The PDK used here is ASAP7 with modified .lib files: the timing, capacitance and power values were changed, while the .lef, .gds and wire RC files are unchanged. All results below are for the modified .lib, and differ from what the original PDK gives.

File: src/rtl/bfly_burst_ctrl.sv
// Burst sequencer for the radix-2 butterfly datapath.
// Launches fixed-length beat bursts from an FWFT FIFO under a credit budget.
module bfly_burst_ctrl #(
    parameter int NUM_PAIR   = 16,
    parameter int CREDIT_MAX = 16,
    parameter int FIFO_AW    = 5,
    parameter int GAP_CYC    = 1
) (
    input  logic                          clk,
    input  logic                          rstn,
    input  logic                          en,
    input  logic [FIFO_AW:0]              fifo_level,
    output logic                          fifo_rd,
    output logic                          bfly_valid,
    input  logic                          twiddle_valid,
    input  logic                          credit_ret,
    output logic [$clog2(CREDIT_MAX):0]   credit_cnt,
    output logic                          busy,
    output logic                          burst_done,
    output logic [15:0]                   burst_cnt,
    output logic                          err
);

    localparam int BURST_LEN = NUM_PAIR / 2;
    localparam int CW = $clog2(CREDIT_MAX) + 1;
    localparam int BW = (BURST_LEN > 1) ? $clog2(BURST_LEN) : 1;
    localparam int GW = (GAP_CYC > 2) ? $clog2(GAP_CYC) : 1;

    localparam logic [FIFO_AW:0] LVL_BL = (FIFO_AW + 1)'(BURST_LEN);
    localparam logic [CW-1:0]    CR_BL  = CW'(BURST_LEN);
    localparam logic [CW-1:0]    CR_MAX = CW'(CREDIT_MAX);
    localparam logic [BW-1:0]    BEAT_LAST = BW'(BURST_LEN - 1);
    localparam logic [GW-1:0]    GAP_LAST  = GW'((GAP_CYC > 1) ? GAP_CYC - 2 : 0);

    typedef enum logic [1:0] {
        IDLE,
        BURST,
        CHECK,
        GAP
    } state_t;

    state_t          state, state_n;
    logic [BW-1:0]   beat, beat_n;
    logic [GW-1:0]   gap, gap_n;
    logic            valid_n;
    logic            done_n;
    logic            busy_n;
    logic            err_n;
    logic [15:0]     bcnt_n;
    logic [CW-1:0]   credit_n;
    logic            can_launch;
    logic            launch;
    logic            ret_ok;
    logic            ret_ovf;

    always_ff @(posedge clk) begin
        if (!rstn) begin
            state      <= IDLE;
            beat       <= '0;
            gap        <= '0;
            bfly_valid <= 1'b0;
            fifo_rd    <= 1'b0;
            burst_done <= 1'b0;
            busy       <= 1'b0;
            err        <= 1'b0;
            burst_cnt  <= '0;
            credit_cnt <= CR_MAX;
        end else begin
            state      <= state_n;
            beat       <= beat_n;
            gap        <= gap_n;
            bfly_valid <= valid_n;
            fifo_rd    <= valid_n;
            burst_done <= done_n;
            busy       <= busy_n;
            err        <= err_n;
            burst_cnt  <= bcnt_n;
            credit_cnt <= credit_n;
        end
    end

    // Launch may be evaluated in the last idle-gap cycle so the gap is exact
    always_comb begin
        can_launch = 1'b0;
        unique case (state)
            IDLE:    can_launch = 1'b1;
            CHECK:   can_launch = (GAP_CYC == 1);
            GAP:     can_launch = (gap == GAP_LAST);
            default: can_launch = 1'b0;
        endcase
    end

    assign launch = can_launch && en
                 && (fifo_level >= LVL_BL)
                 && (credit_cnt >= CR_BL);

    assign ret_ovf = credit_ret && (credit_cnt == CR_MAX);
    assign ret_ok  = credit_ret && !ret_ovf;

    always_comb begin
        credit_n = credit_cnt;
        unique case (1'b1)
            launch && ret_ok:  credit_n = credit_cnt - CR_BL + CW'(1);
            launch && !ret_ok: credit_n = credit_cnt - CR_BL;
            !launch && ret_ok: credit_n = credit_cnt + CW'(1);
            default:           credit_n = credit_cnt;
        endcase
    end

    always_comb begin
        state_n = state;
        beat_n  = beat;
        gap_n   = gap;
        valid_n = 1'b0;
        done_n  = 1'b0;
        bcnt_n  = burst_cnt;
        err_n   = err;

        unique case (state)
            IDLE: begin
            end
            BURST: begin
                if (beat == BEAT_LAST) begin
                    state_n = CHECK;
                end else begin
                    beat_n  = beat + BW'(1);
                    valid_n = 1'b1;
                end
            end
            CHECK: begin
                if (twiddle_valid) begin
                    done_n = 1'b1;
                    bcnt_n = burst_cnt + 16'd1;
                end else begin
                    err_n = 1'b1;
                end
                if (GAP_CYC > 1) begin
                    state_n = GAP;
                    gap_n   = '0;
                end else begin
                    state_n = IDLE;
                end
            end
            GAP: begin
                if (gap == GAP_LAST) begin
                    state_n = IDLE;
                end else begin
                    gap_n = gap + GW'(1);
                end
            end
            default: state_n = IDLE;
        endcase

        if (launch) begin
            state_n = BURST;
            beat_n  = '0;
            valid_n = 1'b1;
        end

        // Twiddle strobe outside the check slot means the datapath lost sync
        if (twiddle_valid && (state != CHECK)) begin
            err_n = 1'b1;
        end
        if (ret_ovf) begin
            err_n = 1'b1;
        end

        busy_n = (state_n != IDLE);
    end

endmodule
File: config.mk
export PLATFORM = asap7
export DESIGN_NAME = bfly_burst_ctrl
export DESIGN_NICKNAME = d
export VERILOG_FILES = /design/src/rtl/bfly_burst_ctrl.sv
export SDC_FILE = /design/constraint.sdc
export NUM_CORES = 1
export LEC_CHECK = 0
export BC_NLDM_LIB_FILES = /design/modified/asap7sc7p5t_AO_RVT_FF_nldm_211120.lib /design/modified/asap7sc7p5t_INVBUF_RVT_FF_nldm_220122.lib /design/modified/asap7sc7p5t_OA_RVT_FF_nldm_211120.lib /design/modified/asap7sc7p5t_SIMPLE_RVT_FF_nldm_211120.lib /design/modified/asap7sc7p5t_SEQ_RVT_FF_nldm_220123.lib
export BUFFER_PORTS_ARGS = -buffer_cell BUFx4_ASAP7_75t_R
export CORE_MARGIN = 0.5
export CORE_UTILIZATION = 43
export CORNER = BC
export DETAILED_ROUTE_END_ITERATION = 6
export GPL_ROUTABILITY_DRIVEN = 0
export PLACE_DENSITY = 0.67
export RECOVER_POWER = 25
export SETUP_SLACK_MARGIN = 20.0
export SLEW_MARGIN = 20
export SYNTH_ARGS = -nofsm -noshare
export SYNTH_HDL_FRONTEND = slang
export SYNTH_SLANG_ARGS = --single-unit
File: constraint.sdc
# times in ps, capacitances in fF
create_clock -name clk -period 830 [get_ports clk]
set_input_delay 166 -clock clk [delete_from_list [all_inputs] [get_ports clk]]
set_output_delay 166 -clock clk [all_outputs]
set_load 0.5 [all_outputs]
File: asap7_excerpts/config.mk
# From asap7/config.mk (excerpt)
# A value set with ?= is a default, which the design's own settings replace.
export DONT_USE_CELLS          = *x1p*_ASAP7* *xp*_ASAP7*
export DONT_USE_CELLS          += SDF* ICG*
export PLACE_DENSITY ?= 0.60
export MIN_ROUTING_LAYER       ?= M2
export MIN_CLK_ROUTING_LAYER   ?= M4
export MAX_ROUTING_LAYER       ?= M7
File: asap7_excerpts/tech.lef
# From asap7/lef/asap7_tech_1x_201209.lef (excerpt)
LAYER M2
  TYPE ROUTING ;
  DIRECTION HORIZONTAL ;
  WIDTH 0.018 ;
  PITCH 0.045 0.036 ;
END M2
LAYER M3
  TYPE ROUTING ;
  DIRECTION VERTICAL ;
  PITCH 0.036 ;
  WIDTH 0.018 ;
END M3
LAYER M4
  TYPE ROUTING ;
  DIRECTION HORIZONTAL ;
  PITCH 0.048 ;
  WIDTH 0.024 ;
END M4
LAYER M5
  TYPE ROUTING ;
  DIRECTION VERTICAL ;
  PITCH 0.048 ;
  WIDTH 0.024 ;
END M5
LAYER M6
  TYPE ROUTING ;
  DIRECTION HORIZONTAL ;
  PITCH 0.064 ;
  WIDTH 0.032 ;
END M6
LAYER M7
  TYPE ROUTING ;
  DIRECTION VERTICAL ;
  PITCH 0.064 ;
  WIDTH 0.032 ;
  TYPE ROUTING ;
  DIRECTION VERTICAL ;
END M7
# From asap7/lef/asap7sc7p5t_28_R_1x_220121a.lef (excerpt)
SITE asap7sc7p5t
  CLASS CORE ;
  SIZE 0.054 BY 0.270 ;
END asap7sc7p5t
File: asap7_excerpts/setRC.tcl
# From asap7/setRC.tcl (excerpt)
# Resistance in kohm and capacitance in fF, per um of wire. Final timing uses extracted values instead.
set_layer_rc -layer M2 -resistance 4.62311E-02 -capacitance 1.84542E-01
set_layer_rc -layer M3 -resistance 3.63251E-02 -capacitance 1.53955E-01
set_layer_rc -layer M4 -resistance 2.03083E-02 -capacitance 1.89434E-01
set_layer_rc -layer M5 -resistance 1.93005E-02 -capacitance 1.71593E-01
set_layer_rc -layer M6 -resistance 1.18619E-02 -capacitance 1.76146E-01
set_layer_rc -layer M7 -resistance 1.25311E-02 -capacitance 1.47030E-01
set_wire_rc -signal -resistance 3.23151E-02 -capacitance 1.73323E-01
set_wire_rc -clock -resistance 5.13971E-02 -capacitance 1.44549E-01
File: asap7_excerpts/modified/cells.lib
/* modified .lib (not the original values) */
/* An excerpt, not the whole library; the values are the modified ones that the flow read. It holds,
   for a selection of cell families, the type with the most instances after synthesis of the first
   run. Some cells of the worst setup path after layout of the first run are included. Some of that
   path's arcs have their delay table, with only the index points near the path's slews and loads.
   Further tables are examples, with their first few index points only. Units and nominal
   conditions, the same in each file, are given once. Everything else is left out. */
/* /design/modified/asap7sc7p5t_AO_RVT_FF_nldm_211120.lib (modified) */
library (asap7sc7p5t_AO_RVT_FF_nldm_211120) {
  delay_model : table_lookup;
  capacitive_load_unit (1,ff);
  leakage_power_unit : "1pW";
  time_unit : "1ps";
  voltage_unit : "1V";
  nom_voltage : 0.77;
  lu_table_template (delay_template_7x7_x1) {
    variable_1 : input_net_transition;
    variable_2 : total_output_net_capacitance;
  }
  cell (AO21x1_ASAP7_75t_R) {
    area : 0.08748;
    leakage_power () {
      value : 91.0368;
    }
    pin (Y) {
      direction : output;
      function : "(A1 * A2) + (B)";
      max_capacitance : 46.08;
      timing () {
        related_pin : "A1";
        timing_sense : positive_unate;
        timing_type : combinational;
        cell_rise (delay_template_7x7_x1) {
          index_1 ("5, 10, 20");
          index_2 ("0.72, 1.44, 2.88");
          values ( \
            "11.3211, 13.4096, 17.1504", \
            "12.1272, 14.2191, 17.9549", \
            "13.4618, 15.592, 19.3676" \
          );
        }
      }
    }
    pin (A1) {
      direction : input;
      capacitance : 0.669609;
      rise_capacitance : 0.669609;
      fall_capacitance : 0.660525;
    }
    pin (A2) {
      direction : input;
      capacitance : 0.684907;
      rise_capacitance : 0.684907;
      fall_capacitance : 0.684721;
    }
    pin (B) {
      direction : input;
      capacitance : 0.68522;
      rise_capacitance : 0.676963;
      fall_capacitance : 0.68522;
    }
  }
}
/* /design/modified/asap7sc7p5t_INVBUF_RVT_FF_nldm_220122.lib (modified) */
library (asap7sc7p5t_INVBUF_RVT_FF_nldm_211120) {
  lu_table_template (delay_template_7x7_x1) {
    variable_1 : input_net_transition;
    variable_2 : total_output_net_capacitance;
  }
  power_lut_template (power_template_7x7_x1) {
    variable_1 : input_transition_time;
    variable_2 : total_output_net_capacitance;
  }
  cell (BUFx2_ASAP7_75t_R) {
    area : 0.0729;
    leakage_power () {
      value : 46.9684;
    }
    pin (Y) {
      direction : output;
      function : "A";
      max_capacitance : 92.16;
    }
    pin (A) {
      direction : input;
      capacitance : 0.663598;
      rise_capacitance : 0.663598;
      fall_capacitance : 0.663212;
    }
  }
  cell (BUFx4_ASAP7_75t_R) {
    area : 0.10206;
    pin (Y) {
      direction : output;
      function : "A";
      max_capacitance : 184.32;
      timing () {
        related_pin : "A";
        timing_sense : positive_unate;
        timing_type : combinational;
        cell_rise (delay_template_7x7_x1) {
          index_1 ("5, 10");
          index_2 ("2.88, 5.76, 11.52");
          values ( \
            "19.1977, 22.0517, 26.8647", \
            "20.8574, 23.7798, 28.6362" \
          );
        }
      }
    }
    pin (A) {
      direction : input;
      capacitance : 0.669261;
      rise_capacitance : 0.669261;
      fall_capacitance : 0.668712;
    }
  }
  cell (INVx1_ASAP7_75t_R) {
    area : 0.04374;
    leakage_power () {
      value : 22.8313;
    }
    pin (Y) {
      direction : output;
      function : "!A";
      max_capacitance : 46.08;
      timing () {
        related_pin : "A";
        timing_sense : negative_unate;
        timing_type : combinational;
        cell_fall (delay_template_7x7_x1) {
          index_1 ("5, 10");
          index_2 ("1.44, 2.88, 5.76");
          values ( \
            "6.18743, 9.43747, 15.9072", \
            "7.69861, 11.0286, 17.4354" \
          );
        }
      }
      internal_power () {
        related_pin : "A";
        rise_power (power_template_7x7_x1) {
          index_1 ("5, 10");
          index_2 ("0.72, 1.44, 2.88");
          values ( \
            "0.216998, 0.223488, 0.228813", \
            "0.208932, 0.212838, 0.216791" \
          );
        }
      }
    }
    pin (A) {
      direction : input;
      capacitance : 0.663205;
      rise_capacitance : 0.663168;
      fall_capacitance : 0.663205;
    }
  }
}
/* /design/modified/asap7sc7p5t_OA_RVT_FF_nldm_211120.lib (modified) */
library (asap7sc7p5t_OA_RVT_FF_nldm_211120) {
  lu_table_template (delay_template_7x7_x1) {
    variable_1 : input_net_transition;
    variable_2 : total_output_net_capacitance;
  }
  cell (OAI21x1_ASAP7_75t_R) {
    area : 0.11664;
    leakage_power () {
      value : 89.7431;
    }
    pin (Y) {
      direction : output;
      function : "(!A1 * !A2) + (!B)";
      max_capacitance : 46.08;
      timing () {
        related_pin : "A2";
        timing_sense : negative_unate;
        timing_type : combinational;
        cell_rise (delay_template_7x7_x1) {
          index_1 ("10, 20, 40, 80");
          index_2 ("0.72, 1.44, 2.88");
          values ( \
            "13.5473, 16.4803, 22.1939", \
            "16.3583, 19.7086, 25.8856", \
            "20.4352, 24.5263, 31.6832", \
            "26.5302, 31.5979, 40.4279" \
          );
        }
      }
    }
    pin (A1) {
      direction : input;
      capacitance : 1.44988;
      rise_capacitance : 1.44988;
      fall_capacitance : 1.43316;
    }
    pin (A2) {
      direction : input;
      capacitance : 1.26234;
      rise_capacitance : 1.2608;
      fall_capacitance : 1.26234;
    }
    pin (B) {
      direction : input;
      capacitance : 1.6133;
      rise_capacitance : 1.61258;
      fall_capacitance : 1.6133;
    }
  }
}
/* /design/modified/asap7sc7p5t_SIMPLE_RVT_FF_nldm_211120.lib (modified) */
library (asap7sc7p5t_SIMPLE_RVT_FF_nldm_250407) {
  lu_table_template (delay_template_7x7) {
    variable_1 : input_net_transition;
    variable_2 : total_output_net_capacitance;
  }
  power_lut_template (power_template_7x7) {
    variable_1 : input_transition_time;
    variable_2 : total_output_net_capacitance;
  }
  cell (AND3x1_ASAP7_75t_R) {
    area : 0.08748;
    cell_leakage_power : 52.2307;
    leakage_power () {
      value : 52.2307;
    }
    pin (Y) {
      direction : output;
      function : "(A * B * C)";
      max_capacitance : 46.08;
    }
    pin (A) {
      direction : input;
      capacitance : 0.685988;
      rise_capacitance : 0.685043;
      fall_capacitance : 0.685988;
    }
    pin (B) {
      direction : input;
      capacitance : 0.643069;
      rise_capacitance : 0.643069;
      fall_capacitance : 0.63134;
    }
    pin (C) {
      direction : input;
      capacitance : 0.677688;
      rise_capacitance : 0.677688;
      fall_capacitance : 0.665152;
    }
  }
  cell (AND3x2_ASAP7_75t_R) {
    area : 0.10206;
    pin (Y) {
      direction : output;
      function : "(A * B * C)";
      max_capacitance : 92.16;
      timing () {
        related_pin : "B";
        timing_sense : positive_unate;
        timing_type : combinational;
        cell_rise (delay_template_7x7) {
          index_1 ("10, 20, 40");
          index_2 ("1.44, 2.88");
          values ( \
            "34.5524, 39.2689", \
            "37.7741, 42.4897", \
            "43.111, 47.9184" \
          );
        }
      }
    }
    pin (A) {
      direction : input;
      capacitance : 0.686832;
      rise_capacitance : 0.685928;
      fall_capacitance : 0.686832;
    }
    pin (B) {
      direction : input;
      capacitance : 0.642952;
      rise_capacitance : 0.642952;
      fall_capacitance : 0.631418;
    }
    pin (C) {
      direction : input;
      capacitance : 0.677794;
      rise_capacitance : 0.677794;
      fall_capacitance : 0.66536;
    }
  }
  cell (NAND2x1_ASAP7_75t_R) {
    area : 0.08748;
    cell_leakage_power : 77.4042;
    leakage_power () {
      value : 77.4042;
    }
    pin (Y) {
      direction : output;
      function : "(!A) + (!B)";
      max_capacitance : 46.08;
      timing () {
        related_pin : "A";
        timing_sense : negative_unate;
        timing_type : combinational;
        cell_rise (delay_template_7x7) {
          index_1 ("5, 10");
          index_2 ("0.72, 1.44, 2.88");
          values ( \
            "7.36719, 9.26934, 12.9668", \
            "8.92428, 10.8378, 14.5605" \
          );
        }
      }
    }
    pin (A) {
      direction : input;
      capacitance : 1.07898;
      rise_capacitance : 1.07898;
      fall_capacitance : 1.04531;
    }
    pin (B) {
      direction : input;
      capacitance : 1.08055;
      rise_capacitance : 1.07894;
      fall_capacitance : 1.08055;
    }
  }
  cell (NOR2x1_ASAP7_75t_R) {
    area : 0.08748;
    cell_leakage_power : 44.9554;
    leakage_power () {
      value : 44.9554;
    }
    pin (Y) {
      direction : output;
      function : "(!A * !B)";
      max_capacitance : 46.08;
      timing () {
        related_pin : "A";
        timing_sense : negative_unate;
        timing_type : combinational;
        cell_rise (delay_template_7x7) {
          index_1 ("5, 10, 20");
          index_2 ("0.72, 1.44");
          values ( \
            "10.0221, 12.8124", \
            "11.8222, 14.7016", \
            "14.1415, 17.5745" \
          );
        }
      }
    }
    pin (A) {
      direction : input;
      capacitance : 1.42717;
      rise_capacitance : 1.3791;
      fall_capacitance : 1.42717;
    }
    pin (B) {
      direction : input;
      capacitance : 1.44649;
      rise_capacitance : 1.44649;
      fall_capacitance : 1.44392;
    }
  }
  cell (OR4x1_ASAP7_75t_R) {
    area : 0.10206;
    cell_leakage_power : 52.5834;
    leakage_power () {
      value : 52.5834;
    }
    pin (Y) {
      direction : output;
      function : "(A) + (B) + (C) + (D)";
      max_capacitance : 46.08;
    }
    pin (A) {
      direction : input;
      capacitance : 0.919702;
      rise_capacitance : 0.919702;
      fall_capacitance : 0.917532;
    }
    pin (B) {
      direction : input;
      capacitance : 0.859103;
      rise_capacitance : 0.843002;
      fall_capacitance : 0.859103;
    }
    pin (C) {
      direction : input;
      capacitance : 0.857268;
      rise_capacitance : 0.839532;
      fall_capacitance : 0.857268;
    }
    pin (D) {
      direction : input;
      capacitance : 0.88262;
      rise_capacitance : 0.863338;
      fall_capacitance : 0.88262;
    }
  }
  cell (OR5x2_ASAP7_75t_R) {
    area : 0.13122;
    pin (Y) {
      direction : output;
      function : "(A) + (B) + (C) + (D) + (E)";
      max_capacitance : 92.16;
      timing () {
        related_pin : "C";
        timing_sense : positive_unate;
        timing_type : combinational;
        cell_fall (delay_template_7x7) {
          index_1 ("10, 20");
          index_2 ("5.76, 11.52");
          values ( \
            "68.9827, 82.4747", \
            "71.5879, 85.0501" \
          );
        }
      }
    }
    pin (A) {
      direction : input;
      capacitance : 0.794168;
      rise_capacitance : 0.794168;
      fall_capacitance : 0.792067;
    }
    pin (B) {
      direction : input;
      capacitance : 0.73156;
      rise_capacitance : 0.715646;
      fall_capacitance : 0.73156;
    }
    pin (C) {
      direction : input;
      capacitance : 0.728776;
      rise_capacitance : 0.711894;
      fall_capacitance : 0.728776;
    }
    pin (D) {
      direction : input;
      capacitance : 0.728602;
      rise_capacitance : 0.710672;
      fall_capacitance : 0.728602;
    }
    pin (E) {
      direction : input;
      capacitance : 0.787364;
      rise_capacitance : 0.768404;
      fall_capacitance : 0.787364;
    }
  }
  cell (XNOR2x2_ASAP7_75t_R) {
    area : 0.16038;
    cell_leakage_power : 135.841;
    leakage_power () {
      value : 135.841;
    }
    pin (Y) {
      direction : output;
      function : "(A * B) + (!A * !B)";
      max_capacitance : 92.16;
      timing () {
        related_pin : "A";
        timing_sense : non_unate;
        timing_type : combinational;
        cell_rise (delay_template_7x7) {
          index_1 ("5, 10");
          index_2 ("1.44, 2.88, 5.76");
          values ( \
            "29.2368, 32.4338, 38.1736", \
            "30.8659, 34.0705, 39.8046" \
          );
        }
      }
      internal_power () {
        related_pin : "B";
        rise_power (power_template_7x7) {
          index_1 ("5, 10, 20");
          index_2 ("1.44, 2.88");
          values ( \
            "1.75533, 1.78303", \
            "1.73856, 1.7646", \
            "1.72839, 1.75496" \
          );
        }
      }
    }
    pin (A) {
      direction : input;
      capacitance : 1.48267;
      rise_capacitance : 1.47389;
      fall_capacitance : 1.48267;
    }
    pin (B) {
      direction : input;
      capacitance : 1.38965;
      rise_capacitance : 1.38965;
      fall_capacitance : 1.25796;
    }
  }
}
/* /design/modified/asap7sc7p5t_SEQ_RVT_FF_nldm_220123.lib (modified) */
library (asap7sc7p5t_SEQ_RVT_FF_nldm_220123) {
  lu_table_template (delay_template_7x7) {
    variable_1 : input_net_transition;
    variable_2 : total_output_net_capacitance;
  }
  power_lut_template (passive_power_template_7x1) {
    variable_1 : input_transition_time;
  }
  cell (DFFHQNx1_ASAP7_75t_R) {
    area : 0.2916;
    leakage_power () {
      value : 114.53;
    }
    pin (QN) {
      direction : output;
      function : "IQN";
      max_capacitance : 46.08;
      timing () {
        related_pin : "CLK";
        timing_sense : non_unate;
        timing_type : rising_edge;
        cell_rise (delay_template_7x7) {
          index_1 ("5, 10");
          index_2 ("0.72, 1.44, 2.88");
          values ( \
            "46.2442, 50.8081, 58.2701", \
            "48.3991, 52.9084, 60.3789" \
          );
        }
      }
    }
    pin (CLK) {
      direction : input;
      capacitance : 0.50635;
      rise_capacitance : 0.501926;
      fall_capacitance : 0.50635;
      internal_power () {
        when : "(!D * !QN)";
        fall_power (passive_power_template_7x1) {
          index_1 ("5, 10, 20");
          values ( \
            "0.751836, 0.745767, 0.740366" \
          );
        }
      }
    }
    pin (D) {
      direction : input;
      capacitance : 0.602709;
      rise_capacitance : 0.602709;
      fall_capacitance : 0.600678;
    }
    ff (IQN,IQNN) {
      clocked_on : "CLK";
      next_state : "!D";
    }
  }
}
The following results are with the modified .lib, not the original.
# --- Word-level counts from Yosys, hierarchy flattened ---
# Index checks and enable logic that the tools add are counted.
word_totals:
  register_bits: 31
  output_inout_bits: 26
classes:
  add_sub_neg: 6
  n_lt_le_gt_ge: 2
  n_eq_ne: 7
  n_mux: 15
  n_bitwise: 3
  n_reduce_logical: 22
op_table:
  columns: ["cell", "n"]
  rows:
  - ["16-bit by 1-bit adder with 16-bit output, second input constant", 1]
  - ["5-bit one-hot mux with 3 select lines", 1]
  - ["5-bit by 1-bit adder with 5-bit output, second input constant", 2]
  - ["1-bit logical AND", 9]
  - ["1-bit 2-to-1 mux", 9]
  - ["2-bit AND reduction", 4]
  - ["6-bit by 4-bit greater-or-equal comparator with 1-bit output, second input constant", 1]
  - ["2-bit 2-to-1 mux", 3]
  - ["2-bit one-hot mux with 3 select lines", 1]
  - ["3-bit nonzero test", 2]
  - ["5-bit == test, second input constant", 1]
  - ["5-bit by 4-bit greater-or-equal comparator with 1-bit output, second input constant", 1]
  - ["5-bit by 4-bit subtractor with 5-bit output, second input constant", 1]
  - ["2-bit == test, second input constant", 2]
  - ["2-bit OR reduction", 2]
  - ["3-bit by 1-bit adder with 3-bit output, second input constant", 1]
  - ["3-bit == test, second input constant", 1]
  - ["1-bit zero test", 3]
  - ["3-bit by 1-bit != test with 1-bit output, second input constant", 1]
  - ["1-bit NOT", 3]
  - ["2-bit by 1-bit == test with 1-bit output, second input constant", 1]
  - ["2-bit zero test", 1]
  - ["2-bit != test, second input constant", 1]
  - ["1-bit one-hot mux with 2 select lines", 1]
  - ["other kinds (2)", 2]

# --- Logic depth before layout (Yosys ltp) ---
# Gate-level depths: netlist of the first run.
depth:
  depth_word: 9
  mapped_depth: 6
  ltp_nobuf: 5

# --- Least setup slack after synthesis of the first run ---
# No wires, ideal clock.
synth_path:
  path_kind: "in2reg"
  startpoint: "input port twiddle_valid"
  endpoint: "register burst_cnt[15]"
  setup_time_ps: 20.0
  arrival_ps: 375.9
  t_required_ps: 810.0
  setup_slack_ps: 434.1
  stages: 5
  cell_sequence: "INVx1 -> OR5x2 -> OR5x2 -> OAI21x1 -> AND3x2"
synth_between:
  elab_chain_cells: 1
synth_rtl:
  columns: ["element", "line_no", "source"]
  rows:
  - ["start: declaration", "15", "input logic twiddle_valid,"]
  - ["2-bit AND reduction (no line)", null, null]
  - ["end signal: assignment", "77", "burst_cnt <= bcnt_n;"]
  - ["end: declaration", "20", "output logic [15:0] burst_cnt,"]
# Every way passes these cells.
# A chain may end at the register's enable or synchronous reset.

# --- Final worst setup path of the first run ---
# Ends and elaborated chain as after synthesis.

# --- Use of the excerpt's cells after synthesis of the first run ---
synth_cells_by_type:
  columns: ["cell", "n", "area_um2"]
  rows:
  - ["INVx1", 33, 1.443]
  - ["DFFHQNx1", 29, 8.456]
  - ["AND3x1", 14, 1.225]
  - ["XNOR2x2", 10, 1.604]
  - ["OAI21x1", 10, 1.166]
  - ["OR4x1", 6, 0.612]
  - ["BUFx2", 6, 0.437]
  - ["NAND2x1", 4, 0.350]
  - ["AO21x1", 3, 0.262]
  - ["OR5x2", 2, 0.262]
  - ["NOR2x1", 2, 0.175]
  - ["AND3x2", 1, 0.102]
  - ["types not in the excerpt (14)", 38, 3.907]
  - ["all cells", 158, 20.004]

# --- Cell delays on the worst setup path of the routed design of the first run ---
# Loads are pin plus wire capacitance. Wire resistance can move a delay away from a plain table lookup.
layout_path_start:
  path_kind: "in2reg"
  port_arrival_ps: 166.0
layout_arcs:
  columns: ["cell", "pins", "edges", "wire_delay_in_ps", "input_slew_ps", "load_cap_fF", "arc_delay_ps", "t_out_ps"]
  rows:
  - ["BUFx4", "A -> Y", "rise -> rise", 0.0, 0.1, 1.65, 16.4, 182.4]
  - ["INVx1", "A -> Y", "rise -> fall", 0.2, 8.5, 3.43, 11.6, 194.2]
  - ["OR5x2", "C -> Y", "fall -> fall", 0.2, 18.8, 6.23, 72.0, 266.4]
  - ["OR5x2", "D -> Y", "fall -> fall", 1.0, 41.4, 5.89, 77.6, 345.0]
  - ["OAI21x1", "A2 -> Y", "fall -> rise", 1.0, 40.0, 0.78, 20.7, 366.8]
  - ["AND3x2", "B -> Y", "rise -> rise", 0.1, 30.3, 0.67, 38.0, 404.9]
layout_path_end:
  arrival_ps: 404.9
  t_required_ps: 854.1
  setup_slack_ps: 449.1

The following results are with the modified .lib, not the original.
==> out/metrics.cfg, run 1 <==
[status]
outcome = finished, final reports clean

[global_routing]
grt_use_total_pct = 7.15
overflow = 0
grt_max_degree = 28
first_global_vias = 1358
grt_pass1_wl_um = 539

[placed_design]
io_buffer_count = 33
dp.cells = 235
placed_cell_area_um2 = 24.4
post-dp-hpwl_um = 247

[cts]
clockBufferDepth = 2
cts.clk_slew.worst_paths_ps = 19
cts_sinks = 29
insertion_delay_ps = 39
clockRootBuffer = BUFx2
cts_made_buffers = 5
cts_hold_buf = 0
cts.htree.levels = 2
cts.repair.resized = 0
tritoncts = done
postCtsSetupRepairBufs = 0

[drt]
vias = 1401
m2_length_um = 120
wl_m4_um = 27
viasPerCell = 5.79
wl_per_cell_um = 1.30
m3WireLength_um = 150
postRouteAntennaNets = 0
drt-total-wl_um = 314
drt_pre_antenna_iters = 2
detail_route.iter0.violations = 44
drc = 0

[sta]
slew_viol_final = 0
rsz0062_at_grt = false
timing.final.crit_period_ps = 381
period_share_pct = 45.9
max_freq_mhz = 2630
fin_setup_tns_ps = 0
slew_headroom_pct = 74.6
fin_worst_skew_ps = 2.91
setup_viol = 0
hold_viol = 0
worst_slew_pin_slew_ps = 81.2

[floorplanning]
ioPinCount = 37
start_util_pct = 43.9
core_um2 = 45.6
rows = 25
fp.dieArea_um2 = 61.2
die_h_um = 7.82
die_x_um = 7.82

[yosys]
synth_cells = 158
synth_area_um2 = 20.0
synth_top_area_share_pct = 42.3
ys_types = 26
yosysMostFrequentCell = INVx1
synthTopCellsByCount = 33 x INVx1, 29 x DFFHQNx1, 14 x AND3x1
async_flop_share_pct = 0
syn-num-nets = 169
synth-seq-area-share_pct = 42.3
synth_warnings = 1
synth_flop_cell = DFFHQNx1
syn_area_per_cell_um2 = 0.127
yosys.area.top_type = DFFHQNx1
synth.area.top_cells = DFFHQNx1 42%, XNOR2x2 8.0%, INVx1 7.2%, AND3x1 6.1%, OAI21x1 5.8%
ys_seq_elements = 29

[cells_and_area]
antenna_cells = 0
n_fill_cell = 253
area.growth.synth_to_final_pct = 24.7
layout-drive-gt1-share_pct = 38.5
layout.nets = 203
fin_area_um2 = 24.9
finalNonFillerCells = 242

[critical_path]
cp.arrival_ps = 405
path_class = input port to flip-flop
critPathRequiredTime_ps = 854
end_kind = flip-flop
worstPathMaxFanout = 6
startpoint_type = input port

[job]
drv_cap = 0

[power]
power_density_mw_per_mm2 = 4730
p_leak_nw = 12.0
vdd_drop_max_uv = 826

[min_path]
worst_hold_path_type = flip-flop to flip-flop

critical path, stage by stage:
cell	delay, ps
BUFx4	16
INVx1	12
OR5x2	72
OR5x2	78
OAI21x1	21
AND3x2	38
final timing paths:
kind	startpoint	end	slack (ps)	depth (start not counted)
setup reg to reg	burst_cnt[0]$_SDFFE_PN0P_	burst_cnt[15]$_SDFFE_PN0P_	489	5
setup / recovery	twiddle_valid	burst_cnt[15]$_SDFFE_PN0P_	449	6
hold reg to reg	burst_cnt[14]$_SDFFE_PN0P_	burst_cnt[14]$_SDFFE_PN0P_	64	1
hold / removal	burst_cnt[14]$_SDFFE_PN0P_	burst_cnt[14]$_SDFFE_PN0P_	64	1
final cells by class:
cell class	count	area [um^2]	area share [%]
multi-input combinational	89	9.61	38.5
sequential	29	8.46	33.9
timing repair buffer	33	3.34	13.4
inverter	34	1.50	6.02
tap	50	1.46	5.84
clock buffer	6	0.539	2.16
clock inverter	1	0.0437	0.175
through the flow:
step           hold slack (ps)  worst slack (ps)  power (mW)  utilization [%]
2_1_floorplan             61.8               434      0.0760                -
3_3_place_gp              63.1               408      0.0828             53.5
3_5_place_dp              64.3               405      0.0829             53.5
4_1_cts                   64.3               451       0.119             54.8
5_1_grt                   67.8               448       0.121             54.8
6_report                  64.2               449       0.118             54.8
where the power goes:
group	internal, mW	total [mW]	leakage [nW]	switching (mW)
Sequential	0.0569	0.0589	3.59	0.00200
Clock	0.0204	0.0374	0.211	0.0169
Combinational	0.0143	0.0217	8.20	0.00739
Total	0.0916	0.118	12.0	0.0263
layer usage:
layer / up-vias / track usage, % / part of all wire (%)
M3: 64 / 13.6 / 48
M6: 0 / 0 / 0
M4: 22 / 3.23 / 8.6
M2: 723 / 14.5 / 38
M5: 0 / 3.68 / 5.1
M1: 592 / - / -
M7: - / 0 / 0
placed cells by master, fill, tap and decap left out, types with 2 or more instances in the layout:
cell type	count
INVx1	34
BUFx4	32
DFFHQNx1	29
AND3x1	14
AND2x2	12
OAI21x1	10
XNOR2x2	10
OR4x1	6
BUFx2	6
OR5x1	5
OA21x2	5
OR3x1	4
NAND2x1	4
AO21x1	3
OR5x2	2
AND4x1	2
NOR2x1	2
OA211x2	2
state kept, by name, summed over array words and instances (netlist names):
signal and count:
beat 3, burst_cnt 16, burst_done 1, busy 1
credit_cnt 5, err 1, state 2
kinds of logic after synthesis:
logic type	share of synthesized area, %
compound gates	13.8
xor+xnor	8.02
buf+inv	9.69
simple gates	26.2
flops	42.3
No activity file was read; power rests on OpenSTA's default activity.
==> run 2: changes to the inputs <==
Settings changed: PLACE_DENSITY 0.67 to 0.7.
Clock period 830 ps to 330 ps, I/O delays scaled along.
The following results are with the modified .lib, not the original.
==> out/metrics.cfg, run 2 (same netlist as run 1, synthesis figures left out) <==
[drt]
drt_pre_antenna_iters = 2  ; unchanged
drc = 0  ; unchanged
vias = 1447  ; was 1,401
detail_route.iter0.violations = 32  ; was 44
postRouteAntennaNets = 0  ; unchanged
wl_per_cell_um = 1.30  ; about the same
viasPerCell = 5.83  ; was 5.79
drt-total-wl_um = 322  ; was 314 um

[global_routing]
grt_use_total_pct = 7.42  ; was 7.15%
grt_max_degree = 28  ; unchanged
overflow = 0  ; unchanged
first_global_vias = 1364  ; was 1,358
grt_pass1_wl_um = 559  ; was 539 um

[cells_and_area]
reg_top3 = burst_cnt x16, credit_cnt x5, beat x3  ; unchanged
n_fill_cell = 250  ; was 253
seq_area_um2 = 8.47  ; was 8.46 um^2
postLayoutCoreUtil_pct = 55.9  ; was 54.8%
layout-drive-gt1-share_pct = 40.4  ; was 38.5%
largest_reg_flops = 16  ; unchanged
area.growth.synth_to_final_pct = 27.4  ; was 24.7%
layout.nets = 209  ; was 203
multi_input_area_um2 = 9.61  ; unchanged
regMostFlops = burst_cnt  ; unchanged
layout_common_cells = 35 x INVx1, 33 x BUFx4, 28 x DFFHQNx1  ; was 34 x INVx1, 32 x BUFx4, 29 x DFFHQNx1
final_common_cell = INVx1  ; unchanged
antenna_cells = 0  ; unchanged

[cts]
cts.clk_slew.worst_paths_ps = 20  ; was 19 ps
clockBufferDepth = 2  ; unchanged
insertion_delay_ps = 39  ; about the same
cts.repair.resized = 0  ; unchanged
cts_made_buffers = 5  ; unchanged
cts.htree.levels = 2  ; unchanged
cts_hold_buf = 0  ; unchanged
cts_sinks = 29  ; unchanged
postCtsSetupRepairBufs = 0  ; unchanged
clockRootBuffer = BUFx2  ; unchanged
tritoncts = done  ; unchanged

[min_path]
min_delay_path_depth = 2  ; was 1
hp-start = rstn  ; was burst_cnt[14]$_SDFFE_PN0P_
hold-path-endpoint = credit_cnt[4]$_SDFFE_PN1P_  ; was burst_cnt[14]$_SDFFE_PN0P_
worst_hold_path_type = input port to flip-flop  ; was flip-flop to flip-flop

[critical_path]
cp_slowest_stage_delay_ps = 69  ; was 78 ps
critical_path.cell_chain = OR3x1, OR5x1, OR5x2, OAI21x1, AND3x2  ; was BUFx4, INVx1, OR5x2, OR5x2, OAI21x1, AND3x2
reg2reg_slack_ps = 28  ; was 489 ps
path_class = flip-flop to flip-flop  ; was input port to flip-flop
cp.arrival_ps = 329  ; was 405 ps
reg2reg_from = burst_cnt[6]$_SDFFE_PN0P_  ; was burst_cnt[0]$_SDFFE_PN0P_
startpoint_type = flip-flop  ; was input port
cp_num_buf_inv = 0  ; was 2
cpLargestDelayFamily = simple AND/OR/NAND/NOR gates  ; unchanged
r2r_cells = 5  ; unchanged
cp-startpoint = burst_cnt[6]$_SDFFE_PN0P_  ; was twiddle_valid
rr_endpoint = burst_cnt[15]$_SDFFE_PN0P_  ; unchanged
crit_path_top_delay_cell = DFFHQNx1  ; was OR5x2
end_kind = flip-flop  ; unchanged
cp.depth = 5  ; was 6
critPathRequiredTime_ps = 357  ; was 854 ps
worstPathMaxFanout = 4  ; was 6

[sta]
setup_viol = 0  ; unchanged
slew_headroom_pct = 75.9  ; was 74.6%
slew_viol_final = 0  ; unchanged
fin_worst_skew_ps = 2.54  ; was 2.91 ps
worst_slew_pin_slew_ps = 77.2  ; was 81.2 ps
max_freq_mhz = 3310
hold_viol = 0  ; unchanged
fin_setup_tns_ps = 0  ; unchanged
timing.final.crit_period_ps = 302
period_share_pct = 91.5
rsz0062_at_grt = false  ; unchanged

[floorplanning]
ioPinCount = 37  ; unchanged
core_um2 = 45.6  ; unchanged
rows = 25  ; unchanged
fp.dieArea_um2 = 61.2  ; unchanged
die_x_um = 7.82  ; unchanged
start_util_pct = 43.9  ; unchanged
die_h_um = 7.82  ; unchanged

[placed_design]
io_buffer_count = 33  ; unchanged
post-dp-hpwl_um = 253  ; was 247 um

[power]
vdd_drop_max_uv = 2340  ; was 826 uV
power_density_mw_per_mm2 = 11700  ; was 4730 mW/mm^2
p_leak_nw = 12.5  ; was 12.0 nW

[job]
drv_cap = 0  ; unchanged

[status]
outcome = finished, final reports clean  ; unchanged

==> run 2: metrics by stage <==
stage	total power, mW	hold WS [ps]	setup slack, ps	cells	instance area [um^2]
2_1_floorplan	0.191	61.8	14.8	158	20.0
3_3_place_gp	0.208	63.2	26.3	241	24.9
3_5_place_dp	0.209	65.4	24.7	241	24.9
4_1_cts	0.299	46.3	28.1	248	25.5
5_1_grt	0.306	45.7	18.1	248	25.5
6_report	0.298	47.5	28.1	248	25.5
==> run 2: worst max path at each step <==
stage                     slack (ps)                          to
after global placement            26  burst_cnt[15]$_SDFFE_PN0P_
after floorplan                   15  burst_cnt[15]$_SDFFE_PN0P_
final                             28  burst_cnt[15]$_SDFFE_PN0P_
after detailed placement          25  burst_cnt[15]$_SDFFE_PN0P_
after global routing              18  burst_cnt[11]$_SDFFE_PN0P_
after CTS                         28  burst_cnt[15]$_SDFFE_PN0P_
==> run 2: power breakdown <==
group | total [mW] | leakage, nW | switching, mW | internal, mW
registers | 0.148 | 3.62 | 0.00489 | 0.143
clock network | 0.0948 | 0.211 | 0.0434 | 0.0514
logic | 0.0548 | 8.69 | 0.0187 | 0.0361
==> run 2: layer usage <==
metal	wire, um	vias to the layer above	part of all wire [%]	global-route usage (%)
M7	0	-	0	0
M6	0	0	0	0
M5	18	0	5.6	3.90
M4	25	24	7.8	3.37
M3	148	71	46	13.2
M2	129	748	40	16.2
M1	-	604	-	-
==> run 2: cell type report <==
cell class                      instances  share of cell area [%]
Clock buffer                            6                    2.12
Multi-Input combinational cell         89                    37.7
Timing Repair Buffer                   39                    15.2
Inverter                               34                    5.84
Sequential cell                        29                    33.2
Tap cell                               50                    5.72
Clock inverter                          1                   0.172
==> run 3: changes to the inputs <==
Settings changed: MAX_ROUTING_LAYER from default to M5.
The following results are with the modified .lib, not the original.
==> out/metrics.cfg, run 3 (same netlist as run 1, synthesis figures left out) <==
[floorplanning]
rows = 25  ; unchanged
core_um2 = 45.6  ; unchanged
die_h_um = 7.82  ; unchanged
start_util_pct = 43.9  ; unchanged
fp.dieArea_um2 = 61.2  ; unchanged
die_x_um = 7.82  ; unchanged
ioPinCount = 37  ; unchanged

[cells_and_area]
fin_area_um2 = 25.5  ; about the same
final_common_cell = INVx1  ; unchanged
layout-drive-gt1-share_pct = 40.2  ; was 40.4%
postLayoutCoreUtil_pct = 56.0  ; was 55.9%
reg_top3 = burst_cnt x16, credit_cnt x5, beat x3  ; unchanged
layout.nets = 209  ; unchanged
layout_common_cells = 36 x INVx1, 33 x BUFx4, 28 x DFFHQNx1  ; was 35 x INVx1, 33 x BUFx4, 28 x DFFHQNx1
antenna_cells = 0  ; unchanged
area.growth.synth_to_final_pct = 27.6  ; was 27.4%
finalNonFillerCells = 249  ; was 248
largest_reg_flops = 16  ; unchanged
regMostFlops = burst_cnt  ; unchanged

[sta]
rsz0062_at_grt = true  ; was false
max_freq_mhz = 3310  ; about the same
whs_ps = 48.1  ; was 47.5 ps
period_share_pct = 91.5  ; about the same
slew_headroom_pct = 76.4  ; was 75.9%
fin_ws_ps = 28.2  ; was 28.1 ps
setup_viol = 0  ; unchanged
fin_setup_tns_ps = 0  ; unchanged
slew_viol_final = 0  ; unchanged
fin_worst_skew_ps = 3.06  ; was 2.54 ps
worst_slew_pin_slew_ps = 75.4  ; was 77.2 ps
hold_viol = 0  ; unchanged
timing.final.crit_period_ps = 302  ; about the same

[global_routing]
grt_use_total_pct = 9.47  ; was 7.42%
first_global_vias = 1355  ; was 1,364
grt_max_degree = 28  ; unchanged
overflow = 0  ; unchanged
grt_pass1_wl_um = 554  ; was 559 um

[drt]
wl_per_cell_um = 1.28  ; was 1.30 um
postRouteAntennaNets = 0  ; unchanged
vias = 1427  ; was 1,447
detail_route.iter0.violations = 5  ; was 32
drc = 0  ; unchanged
drt_pre_antenna_iters = 2  ; unchanged
viasPerCell = 5.73  ; was 5.83
drt-total-wl_um = 319  ; was 322 um

[min_path]
hp-start = rstn  ; unchanged
worst_hold_path_type = input port to flip-flop  ; unchanged

[critical_path]
crit_path_top_delay_cell = DFFHQNx1  ; unchanged
critPathRequiredTime_ps = 355  ; was 357 ps
cp_slowest_stage_delay_ps = 66  ; was 69 ps
reg2reg_from = burst_cnt[1]$_SDFFE_PN0P_  ; was burst_cnt[6]$_SDFFE_PN0P_
end_kind = flip-flop  ; unchanged
startpoint_type = flip-flop  ; unchanged
cp.arrival_ps = 327  ; was 329 ps
cp-startpoint = burst_cnt[1]$_SDFFE_PN0P_  ; was burst_cnt[6]$_SDFFE_PN0P_
worstPathMaxFanout = 4  ; unchanged
path_class = flip-flop to flip-flop  ; unchanged
critical_path.cell_chain = OR3x1, OR5x2, BUFx3, OR5x1, OAI21x1, AND3x1  ; was OR3x1, OR5x1, OR5x2, OAI21x1, AND3x2

[cts]
cts.clk_slew.worst_paths_ps = 22  ; was 20 ps
cts_made_buffers = 5  ; unchanged
insertion_delay_ps = 39  ; about the same
cts_sinks = 29  ; unchanged
clockBufferDepth = 2  ; unchanged
cts.htree.levels = 2  ; unchanged
clockRootBuffer = BUFx2  ; unchanged
tritoncts = done  ; unchanged
postCtsSetupRepairBufs = 0  ; unchanged

[power]
total_power_uw = 300  ; was 298 uW
power_density_mw_per_mm2 = 11700  ; about the same
vdd_drop_max_uv = 1940  ; was 2340 uV
p_leak_nw = 12.5  ; about the same

[placed_design]
placed_cell_area_um2 = 24.9  ; unchanged
dp.cells = 241  ; unchanged
place_ws_ps = 24.6  ; was 24.7 ps
post-dp-hpwl_um = 252  ; was 253 um
io_buffer_count = 33  ; unchanged

[job]
drv_cap = 0  ; unchanged

[status]
outcome = finished, final reports clean  ; unchanged

run 3: cell count changes in the layout (fill, tap and decap cells not counted), sizes merged:
cell,before,now
INV,35,36
run 3: final timing paths:
path	to	slack, ps	depth (start not counted)
max	burst_cnt[11]$_SDFFE_PN0P_	28	6
min	credit_cnt[4]$_SDFFE_PN1P_	48	2
max reg2reg	burst_cnt[11]$_SDFFE_PN0P_	28	6
min reg2reg	burst_cnt[14]$_SDFFE_PN0P_	65	1
run 3: worst max-delay path: cells and delay by family, from the launching register on:
family | cells | cell delay (ps)
compound gates | 1 | 17
flops | 1 | 66
buf+inv | 1 | 23
simple gates | 4 | 180
run 3: per-layer routing:
| layer | track usage, % | wire (um) | vias to the layer above |
|---|---|---|---|
| M1 | - | - | 605 |
| M2 | 16.1 | 125 | 734 |
| M3 | 13.3 | 153 | 67 |
| M4 | 2.67 | 22 | 21 |
| M5 | 3.83 | 18 | 0 |
| M6 | - | 0 | 0 |
| M7 | - | 0 | - |
run 3: cell type report:
cell class,count,area (um^2)
Fill cell,242,20.0
Multi-Input combinational cell,89,9.61
Sequential cell,29,8.47
Timing Repair Buffer,39,3.88
Inverter,34,1.49
Tap cell,50,1.46
Clock buffer,6,0.539
Clock inverter,2,0.0875
run 3: timing repair:
item,in CTS,in global routing
endpoints found under the setup margin,0,1
gates resized for setup,0,0
hold buffers,0,0
run 3: power breakdown:
part	leakage (nW)	internal (mW)	switching, mW
clock network	0.222	0.0524	0.0444
registers	3.62	0.143	0.00497
logic	8.69	0.0361	0.0186
total	12.5	0.232	0.0680
